`src/rtl/mem_req_unit.sv`:
```
// MEM-stage load/store initiator: req/gnt/rvalid handshake towards data memory.
// Optional MEM_TRACE_EN prints completed stores. Ops: wd=0 hf=1 bt=2 uhf=3 ubt=4.
module mem_req_unit #(
    parameter logic [31:0] ADDR_MASK = 32'h0000_3FFF,
    parameter logic [7:0]  TO_CYC    = 8'd255
) (
    input  logic        clk,
    input  logic        rst_n,
    input  logic        req_i,
    input  logic        we_i,
    input  logic [2:0]  op_i,
    input  logic [31:0] addr_i,
    input  logic [31:0] wdata_i,
    input  logic [31:0] pc_i,
    output logic        stall_o,
    output logic        done_o,
    output logic [31:0] rdata_o,
    output logic        misalign_o,
    output logic        timeout_o,
    output logic        mem_req_o,
    output logic        mem_we_o,
    output logic [31:0] mem_addr_o,
    output logic [3:0]  mem_be_o,
    output logic [31:0] mem_wdata_o,
    input  logic        mem_gnt_i,
    input  logic        mem_rvalid_i,
    input  logic [31:0] mem_rdata_i
);

    localparam logic [2:0] OP_HF  = 3'd1;
    localparam logic [2:0] OP_BT  = 3'd2;
    localparam logic [2:0] OP_UHF = 3'd3;
    localparam logic [2:0] OP_UBT = 3'd4;

    typedef enum logic [1:0] {IDLE, REQ, RESP, DONE} state_t;

    state_t      state, state_nxt;
    logic        take, tmo;
    logic        we_q, mis_q, to_q;
    logic [2:0]  op_q;
    logic [1:0]  off_q;
    logic [31:2] addr_q;
    logic [3:0]  be_q;
    logic [31:0] wdata_q, rdata_q;
    logic [8:0]  cnt, cnt_inc;
    logic [3:0]  be_new;
    logic [31:0] wdata_new, lane, ext;
    logic        mis_new;

    always_comb begin
        be_new    = 4'b1111;
        wdata_new = wdata_i;
        mis_new   = |addr_i[1:0];
        case (op_i)
            OP_HF, OP_UHF: begin
                be_new    = 4'b0011 << {addr_i[1], 1'b0};
                wdata_new = {2{wdata_i[15:0]}};
                mis_new   = addr_i[0];
            end
            OP_BT, OP_UBT: begin
                be_new    = 4'b0001 << addr_i[1:0];
                wdata_new = {4{wdata_i[7:0]}};
                mis_new   = 1'b0;
            end
            default: ;
        endcase
    end

    assign lane = mem_rdata_i >> {off_q, 3'b000};

    always_comb begin
        case (op_q)
            OP_HF:   ext = {{16{lane[15]}}, lane[15:0]};
            OP_BT:   ext = {{24{lane[7]}}, lane[7:0]};
            OP_UHF:  ext = {16'h0000, lane[15:0]};
            OP_UBT:  ext = {24'h000000, lane[7:0]};
            default: ext = lane;
        endcase
    end

    // Counter is one bit wider than TO_CYC so a grant on the expiry edge cannot wrap it.
    assign cnt_inc = cnt + 9'd1;

    always_comb begin
        state_nxt = state;
        take      = 1'b0;
        tmo       = 1'b0;
        case (state)
            IDLE: if (req_i) state_nxt = mis_new ? DONE : REQ;
            REQ: begin
                if (mem_gnt_i && mem_rvalid_i) begin
                    state_nxt = DONE;
                    take      = 1'b1;
                end else if (mem_gnt_i) begin
                    state_nxt = RESP;
                end else if (cnt_inc >= {1'b0, TO_CYC}) begin
                    state_nxt = DONE;
                    tmo       = 1'b1;
                end
            end
            RESP: begin
                if (mem_rvalid_i) begin
                    state_nxt = DONE;
                    take      = 1'b1;
                end else if (cnt_inc >= {1'b0, TO_CYC}) begin
                    state_nxt = DONE;
                    tmo       = 1'b1;
                end
            end
            DONE:    state_nxt = IDLE;
            default: state_nxt = IDLE;
        endcase
    end

    always_ff @(posedge clk or negedge rst_n) begin
        if (!rst_n) state <= IDLE;
        else        state <= state_nxt;
    end

    always_ff @(posedge clk or negedge rst_n) begin
        if (!rst_n) begin
            we_q    <= 1'b0;
            mis_q   <= 1'b0;
            to_q    <= 1'b0;
            op_q    <= '0;
            off_q   <= '0;
            addr_q  <= '0;
            be_q    <= '0;
            wdata_q <= '0;
            rdata_q <= '0;
            cnt     <= '0;
        end else begin
            case (state)
                IDLE: if (req_i) begin
                    // Misaligned accesses never reach memory, so their payload stays zero.
                    we_q    <= we_i & ~mis_new;
                    mis_q   <= mis_new;
                    to_q    <= 1'b0;
                    op_q    <= op_i;
                    off_q   <= addr_i[1:0];
                    addr_q  <= mis_new ? '0 : (addr_i[31:2] & ADDR_MASK[31:2]);
                    be_q    <= mis_new ? '0 : be_new;
                    wdata_q <= mis_new ? '0 : wdata_new;
                    rdata_q <= '0;
                    cnt     <= '0;
                end
                REQ, RESP: begin
                    cnt <= cnt_inc;
                    if (take) rdata_q <= we_q ? '0 : ext;
                    if (tmo)  to_q    <= 1'b1;
                end
                DONE: begin
                    we_q    <= 1'b0;
                    mis_q   <= 1'b0;
                    to_q    <= 1'b0;
                    addr_q  <= '0;
                    be_q    <= '0;
                    wdata_q <= '0;
                    rdata_q <= '0;
                    cnt     <= '0;
                end
                default: ;
            endcase
        end
    end

    assign done_o      = (state == DONE);
    assign stall_o     = req_i & ~done_o;
    assign misalign_o  = done_o & mis_q;
    assign timeout_o   = done_o & to_q;
    assign rdata_o     = rdata_q;
    assign mem_req_o   = (state == REQ);
    assign mem_we_o    = we_q;
    assign mem_addr_o  = {addr_q, 2'b00};
    assign mem_be_o    = be_q;
    assign mem_wdata_o = wdata_q;

`ifdef MEM_TRACE_EN
    logic [31:0] pc_q;
    logic [31:0] trace_wdata;

    always_ff @(posedge clk or negedge rst_n) begin
        if (!rst_n)                      pc_q <= '0;
        else if (state == IDLE && req_i) pc_q <= pc_i;
    end

    always_comb begin
        trace_wdata = '0;
        for (int unsigned i = 0; i < 4; i++)
            if (be_q[i]) trace_wdata[8*i +: 8] = wdata_q[8*i +: 8];
    end

    always_ff @(posedge clk) begin
        if (done_o && we_q && !mis_q && !to_q)
            $display("@%h: *%h <= %h", pc_q, mem_addr_o, trace_wdata);
    end
`else
    logic unused_pc;
    assign unused_pc = ^pc_i;
`endif

endmodule
```
`config.mk`:
```
export PLATFORM = ihp-sg13g2
export DESIGN_NAME = mem_req_unit
export DESIGN_NICKNAME = d
export VERILOG_FILES = /design/src/rtl/mem_req_unit.sv
export SDC_FILE = /design/constraint.sdc
export NUM_CORES = 1
export LEC_CHECK = 0
export ABC_CLOCK_PERIOD_IN_PS = 2800
export BUFFER_PORTS_ARGS = -buffer_cell sg13g2_buf_4
export CORE_MARGIN = 22
export CORE_UTILIZATION = 55
export CTS_BUF_LIST = sg13g2_buf_8
export CTS_CLUSTER_SIZE = 5
export DETAILED_ROUTE_END_ITERATION = 16
export PLACE_DENSITY = 0.93
export SETUP_SLACK_MARGIN = 0.05
export SYNTH_ARGS = -nofsm -noshare
export SYNTH_HDL_FRONTEND = slang
export SYNTH_SLANG_ARGS = --single-unit
```
`constraint.sdc`:
```
create_clock -name clk -period 2.8 [get_ports clk]
set_clock_uncertainty 0.1 [all_clocks]
set_input_delay 0.42 -clock clk [delete_from_list [all_inputs] [get_ports clk]]
set_output_delay 0.42 -clock clk [all_outputs]
set_load 0.02 [all_outputs]
```
==> flow_summary.ini, run 1 <==
[pwr]
p_leak_uw = 0.417
p_sw_uw = 1780
power_density_nw_per_um2 = 463
p_total_uw = 5930
seq_power_share_pct = 50.0
p_int_uw = 4150
swShare_pct = 30.0
p_clk_share_pct = 14.1
peakVddDrop_mv = 10.1
comb_power_share_pct = 35.9

[routing]
via_count = 5177
drc = 0
via_per_inst = 6.26
routed_wl_um = 25400
wl_metal4_um = 1240
wl_metal3_um = 11500
top_layer_used = Metal5
wl_metal2_um = 12600
dr.pass1.iters = 5
wl_per_cell_um = 30.8
drt_iter0_drc = 418
ant_nets = 0

[clocking]
cts_setup_buffers = 0
cts.repair.resized = 0
tritoncts = done
cts_sinks = 99
h-tree-depth = 4
postCtsHoldBufs = 0
insertion_delay_ns = 0.23
cts-root-buf = buf_8
clockBufferDepth = 2
cts_buffers = 17
cts.clk_slew.worst_paths_ns = 0.03

[sta]
tightest_slew_ns = 0.609
fmax_mhz = 572
hold_viol_final = 0
tns_ns = 0
slew_viol_final = 0
fanout_violations = 1
min_period_ns = 1.75
setup_viol = 0
grt_setup_unrepaired = no
fin_ws_ns = 1.05
timing.final.crit_share_pct = 62.5
maxSlewHeadroom_pct = 75.7

[worst_setup_path]
critPathLaunch = op_i[0]
arrival_ns = 1.76
r2r-start = state[0]
timing.critical_path.from_type = primary input
critPathKind = primary input to flop
endpoint_kind = flop
critPathMaxFanout = 8
worstPathRequired_ns = 2.81

[synthesis]
yosysWarnings = 1
synth-compound-area-share_pct = 16.4
synthSimpleGateAreaFrac_pct = 16.4
postSynthCellCount = 611
ys_seq_area_share_pct = 48.9
synth_comb_area_leader = compound AO/OA/AOI/OAI gates
ys_ff_latch = 99
ys_top_cells_by_area = dfrbpq_1 (49%), mux2_1 (7.7%), nand2_1 (7.1%)
synth.area.mux_share_pct = 7.68
synthXorXnorAreaFrac_pct = 1.75
synth.distinct_cells = 32
syn_area_per_cell_um2 = 16.2
ys_top_cells_by_count = dfrbpq_1 (99), nand2_1 (97), o21ai_1 (65)
syn-cell-area_um2 = 9930
synthFlopType = dfrbpq_1
yosysMostFrequentCell = dfrbpq_1
synth_top_area_share_pct = 48.9
yosysTopAreaCell = dfrbpq_1

[floorplan]
num_rows = 35
start_util_pct = 56.0
die-area_um2 = 31800
die_y_um = 178
fp.coreArea_um2 = 17700
taps = 0
pin_count = 243
fp.dieW_um = 178

[global_routing]
grtUsageTotal_pct = 10.8
grt_pass1_vias = 5118
grt_max_degree = 17
grt_pass1_wl_um = 38200
grt.overflow.total = 0
antenna_found_initial = 0

[placed_design]
hpwl_um = 20700
gp_congestion = 0.616
io_buffers = 172
placed_cell_area_um2 = 12300
dp_slack_ns = 0.817

[outcome]
status = complete, but fails checks
violations = max-fanout violations

[finish]
diodes = 0
syn_to_final_growth_pct = 29.1
nets = 953
fin_area_um2 = 12800
layout-drive-gt1-share_pct = 24.1
finish.utilization_pct = 72.4

[job]
cap_violations = 0

[hold_path]
hp-class = flop to flop
hp-start = mem_wdata_o[0]
## cell families after synthesis
kind of cell | Yosys count
AOI/OAI and AO/OA | 157
buffers and inverters | 104
xor gates and xnor gates | 12
DFF | 99
other | 1
and+or+nand+nor | 196
muxes | 42
## per-stage QoR
step	hold WS (ns)	instances
finish	0.190	827
global route	0.204	827
CTS	0.190	827
detailed placement	0.181	797
global placement	0.176	797
floorplan	0.165	630
## flip-flops by register name, summed over array words and instances (netlist names)
name	count
to_q	1
mem_wdata_o	32
off_q	2
mis_q	1
addr_q	12
rdata_o	32
cnt	9
mem_be_o	4
op_q	3
mem_we_o	1
state	2
## per-layer routing
metal	track usage, %	vias up
Metal1	-	2544
Metal2	27.6	2406
Metal3	16.5	221
Metal4	0.333	6
Metal5	0	-
## worst paths after layout
path / depth (start not counted) / end / slack [ns]
max: 8 / mem_wdata_o[23] / 1.05
min: 2 / mem_wdata_o[0] / 0.19
max reg2reg: 7 / rdata_o[22] / 1.15
min reg2reg: 2 / mem_wdata_o[0] / 0.19
max in group asynchronous: 4 / addr_q[13] / 1.59
min in group asynchronous: 1 / mem_wdata_o[24] / 0.32
## cells in the final DEF, fill, tap and decap left out, drive strengths merged, types with 5 or more instances in the layout
cell type	netlist	layout
a21o	18	18
a21oi	26	26
a221oi	13	13
a22oi	35	35
and2	12	12
buf	69	253
dfrbpq	99	99
inv	35	48
mux2	42	42
nand2	97	97
nand2b	9	9
nand3	17	17
nor2	18	18
nor2b	20	20
nor3	6	6
o21ai	65	65
or2	7	7
tielo	1	20
xnor2	7	7
xor2	5	5
## worst max-delay path: stages
cell     delay (ns)
buf_4          0.07
buf_1          0.14
buf_1          0.20
nor2_2         0.09
xnor2_1        0.39
mux2_1         0.25
nor2b_1        0.07
a21o_1         0.12
## area by class of cell
cell class / instances / area [µm²]
clock inverter: 13 / 70.8
clock buffer: 17 / 401
tie: 20 / 145
inverter: 35 / 191
timing repair buffer: 236 / 2970
sequential: 99 / 4850
multi-input combinational: 407 / 4190
fill: 763 / 4900
## power by group through the flow
stage | clock network, µW | registers, µW | logic [µW]
2_1_floorplan | 0 | 3170 | 990
3_3_place_gp | 0 | 2970 | 2070
3_5_place_dp | 0 | 2980 | 2130
4_1_cts | 848 | 2970 | 2140
5_1_grt | 897 | 3010 | 2310
6_report | 837 | 2970 | 2130
Power figures use the tool's default switching activity.
==> inputs of run 2 (changes only) <==
- ABC_CLOCK_PERIOD_IN_PS: 2800 -> 1650
- CORE_UTILIZATION: 55 -> 51
- PLACE_DENSITY: 0.93 -> 0.87
- clock period: 2.8 -> 1.65 ns (I/O delays scaled with it)
==> flow_summary.ini, run 2 (same netlist as run 1, synthesis figures left out) <==
[outcome]
status = complete, but fails checks
violations = max-fanout violations

[routing]
via_count = 5170
wl_metal3_um = 11800
via_per_inst = 6.09
routed_wl_um = 25100
drc = 0
top_layer_used = Metal5
wl_per_cell_um = 29.6
drt_iter0_drc = 370
ant_nets = 0
wl_metal4_um = 1050
wl_metal2_um = 12200
dr.pass1.iters = 4

[clocking]
cts.repair.resized = 0
postCtsHoldBufs = 0
clockBufferDepth = 2
tritoncts = done
cts_setup_buffers = 0
cts_buffers = 17
cts_sinks = 99
insertion_delay_ns = 0.23
cts.clk_slew.worst_paths_ns = 0.03
h-tree-depth = 4
cts-root-buf = buf_8

[global_routing]
antenna_found_initial = 0
grt_pass1_wl_um = 38000
grt_pass1_vias = 5264
grt_max_degree = 17
grtUsageTotal_pct = 9.97
grt.overflow.total = 0

[floorplan]
die_y_um = 184
start_util_pct = 52.4
fp.coreArea_um2 = 18900
fp.dieW_um = 184
die-area_um2 = 33700
taps = 0
num_rows = 36
pin_count = 243

[sta]
slew_viol_final = 0
fanout_violations = 1
setup_viol = 0
grt_setup_unrepaired = no
tns_ns = 0
min_period_ns = 1.41
timing.final.crit_share_pct = 85.6
holdWs_ns = 0.0925
fmax_mhz = 708
maxSlewHeadroom_pct = 84.6
hold_viol_final = 0
tightest_slew_ns = 0.386

[finish]
layout-drive-gt1-share_pct = 23.7
layout_common_cells = buf_4 (172), dfrbpq_1 (99), nand2_1 (97)
syn_to_final_growth_pct = 30.8
final_common_cell = buf_4
diodes = 0
nets = 975

[worst_setup_path]
max_stage_delay_ns = 0.21
critPathKind = flop to flop
r2r-start = state[1]
worst-path-stages = 7
reg2reg_slack_ns = 0.24
cp-endpoint = rdata_o[31]
timing.critical_path.from_type = flop
regToRegEndpoint = rdata_o[31]
slowest_stage = buf_1
cp_top_family = buffers and inverters
critPathMaxFanout = 8
worst-path-buf-inv = 3
critPathLaunch = state[1]
cpMostUsedCell = buf_1
endpoint_kind = flop
worstPathRequired_ns = 1.65
arrival_ns = 1.42
path_cells = buf_1, a21o_1, a221oi_1, buf_1, buf_1, a22oi_1, nand2_1
r2r_cells = 7

[placed_design]
gp_congestion = 0.604
io_buffers = 172
hpwl_um = 21000

[pwr]
p_total_uw = 10100
power_density_nw_per_um2 = 781
p_clk_share_pct = 13.7
p_leak_uw = 0.485
p_sw_uw = 3040
swShare_pct = 30.0
comb_power_share_pct = 36.3
p_int_uw = 7100
peakVddDrop_mv = 17.3
seq_power_share_pct = 50.0

[job]
cap_violations = 0

[hold_path]
hp-class = primary input to flop
hp-start = addr_i[2]
## run 2: cell count changes in the layout (fill, tap and decap cells not counted), sizes merged
| cell | delta |
|---|---|
| buf | +22 |
## run 2: worst min-delay path by stage
| stage | slack (ns) | cells after the start | endpoint |
|---|---|---|---|
| finish | 0.09 | 3 | addr_q[2] |
| global route | 0.07 | 3 | addr_q[5] |
| CTS | 0.07 | 3 | addr_q[4] |
| detailed placement | 0.18 | 2 | addr_q[7] |
| global placement | 0.18 | 2 | mem_wdata_o[4] |
| floorplan | 0.16 | 2 | mis_q |
## run 2: stage by stage
step	utilization [%]	area, µm²	setup WS [ns]	std cells
after floorplan	-	10100	0.397	630
after global placement	66.0	12500	0.214	819
after detailed placement	66.0	12500	0.162	819
after CTS	68.5	13000	0.250	849
after global routing	68.5	13000	0.101	849
final	68.5	13000	0.237	849
## run 2: area by class of cell
class / instances / area, µm²
clock buffers: 17 / 401
repair buffers: 258 / 3130
fillers: 863 / 5960
flip-flops and latches: 99 / 4850
tie cells: 20 / 145
clock inverters: 13 / 70.8
multi-input cells: 407 / 4190
inverters: 35 / 191
## run 2: power by group through the flow
stage	sequential (µW)	clock (µW)	combinational, µW
after global routing	5140	1480	3980
after global placement	5070	0	3580
after CTS	5070	1400	3710
after floorplan	5380	0	1680
final	5070	1380	3680
after detailed placement	5100	0	3690
## run 2: worst register-to-register path, stage delays in order, from the launching register on
cell and delay, ns:
dfrbpq_1 0.20, buf_1 0.14, a21o_1 0.13, a221oi_1 0.14
buf_1 0.21, buf_1 0.20, a22oi_1 0.11, nand2_1 0.06
## run 2: per-layer routing
layer / vias up / track usage, %
Metal5: - / 0
Metal4: 6 / 0.187
Metal3: 182 / 16.2
Metal2: 2383 / 24.5
Metal1: 2599 / -
==> inputs of run 3 (changes only) <==
- ABC_CLOCK_PERIOD_IN_PS: 1650 -> 1700
- CORE_UTILIZATION: 51 -> 55
- PLACE_DENSITY: 0.87 -> 0.93
- clock period: 1.65 -> 1.7 ns (I/O delays scaled with it)
==> flow_summary.ini, run 3 (same netlist as run 1, synthesis figures left out) <==
[worst_setup_path]
timing.critical_path.from_type = flop
critPathLaunch = state[1]
critPathKind = flop to flop
r2r-start = state[1]
worstPathRequired_ns = 1.70
arrival_ns = 1.44
endpoint_kind = flop
critPathMaxFanout = 8

[finish]
final_common_cell = buf_4
nets = 963
layout_common_cells = buf_4 (172), dfrbpq_1 (99), nand2_1 (97)
syn_to_final_growth_pct = 30.1
diodes = 0
layout-drive-gt1-share_pct = 24.3
fillCellCount = 748
instances_no_fill = 837

[global_routing]
grtUsageTotal_pct = 10.6
grt_pass1_wl_um = 37700
grt.overflow.total = 0
grt_max_degree = 17
antenna_found_initial = 0
grt_pass1_vias = 5216

[placed_design]
hpwl_um = 20500
dp.cells = 807
gp_congestion = 0.620
io_buffers = 172

[sta]
fanout_violations = 1
holdWs_ns = 0.0961
hold_viol_final = 0
min_period_ns = 1.44
setup_viol = 0
slew_viol_final = 0
timing.final.crit_share_pct = 84.7
grt_setup_unrepaired = no
maxSlewHeadroom_pct = 83.1
fmax_mhz = 694
tns_ns = 0
tightest_slew_ns = 0.423

[clocking]
clockBufferDepth = 2
cts-root-buf = buf_8
cts_buffers = 17
cts_sinks = 99
postCtsHoldBufs = 0
cts.repair.resized = 0
insertion_delay_ns = 0.23
tritoncts = done
cts_setup_buffers = 0
h-tree-depth = 4
cts.clk_slew.worst_paths_ns = 0.03

[hold_path]
hp-start = addr_i[11]
hp-class = primary input to flop

[routing]
drt_iter0_drc = 354
ant_nets = 0
via_count = 5197
dr.pass1.iters = 4
routed_wl_um = 25100
drc = 0
wl_per_cell_um = 30.0
via_per_inst = 6.21

[floorplan]
fp.dieW_um = 178
start_util_pct = 56.0
taps = 0
num_rows = 35
die-area_um2 = 31800
die_y_um = 178
pin_count = 243
fp.coreArea_um2 = 17700

[pwr]
power_density_nw_per_um2 = 761
peakVddDrop_mv = 7.98
p_leak_uw = 0.414

[job]
cap_violations = 0

[outcome]
status = complete, but fails checks
violations = max-fanout violations
[run 3: worst paths after layout]
check / endpoint / slack [ns] / cells past startpoint
max: addr_q[4] / 0.26 / 7
min: addr_q[11] / 0.1 / 3
max reg2reg: addr_q[4] / 0.26 / 7
min reg2reg: addr_q[6] / 0.19 / 2
max in group asynchronous: cnt[6] / 0.81 / 3
min in group asynchronous: mem_wdata_o[14] / 0.14 / 1
[run 3: area by class of cell]
| cell class | instances | area, µm² | area share [%] |
|---|---|---|---|
| repair buffers | 246 | 3060 | 23.7 |
| multi-input cells | 407 | 4190 | 32.5 |
| clock inverters | 13 | 70.8 | 0.548 |
| inverters | 35 | 191 | 1.48 |
| flip-flops and latches | 99 | 4850 | 37.6 |
| clock buffers | 17 | 401 | 3.11 |
| tie cells | 20 | 145 | 1.12 |
[run 3: through the flow]
stage | instance area [µm²] | setup WS [ns] | util (%) | power (µW)
3_3_place_gp | 12400 | 0.235 | 70.2 | 8340
4_1_cts | 12900 | 0.262 | 72.9 | 9860
5_1_grt | 12900 | 0.132 | 72.9 | 10300
2_1_floorplan | 10100 | 0.439 | - | 6850
3_5_place_dp | 12400 | 0.209 | 70.2 | 8480
6_report | 12900 | 0.259 | 72.9 | 9820
[run 3: critical path, stage by stage (launching register included)]
cell	delay, ns
dfrbpq_1	0.21
buf_1	0.15
and2_1	0.17
nor2_2	0.19
buf_2	0.17
buf_1	0.19
nand2_1	0.10
o21ai_1	0.04
[run 3: power breakdown]
| part | internal [µW] | switching [µW] |
|---|---|---|
| clock network | 753 | 606 |
| registers | 4480 | 435 |
| logic | 1640 | 1910 |
| total | 6870 | 2950 |
[run 3: metal layers]
| metal | track usage (%) | vias to the layer above | wire (µm) |
|---|---|---|---|
| Metal5 | 0 | - | 0 |
| Metal4 | 0.376 | 0 | 1110 |
| Metal3 | 16.7 | 203 | 11500 |
| Metal2 | 26.7 | 2424 | 12500 |
| Metal1 | - | 2570 | - |
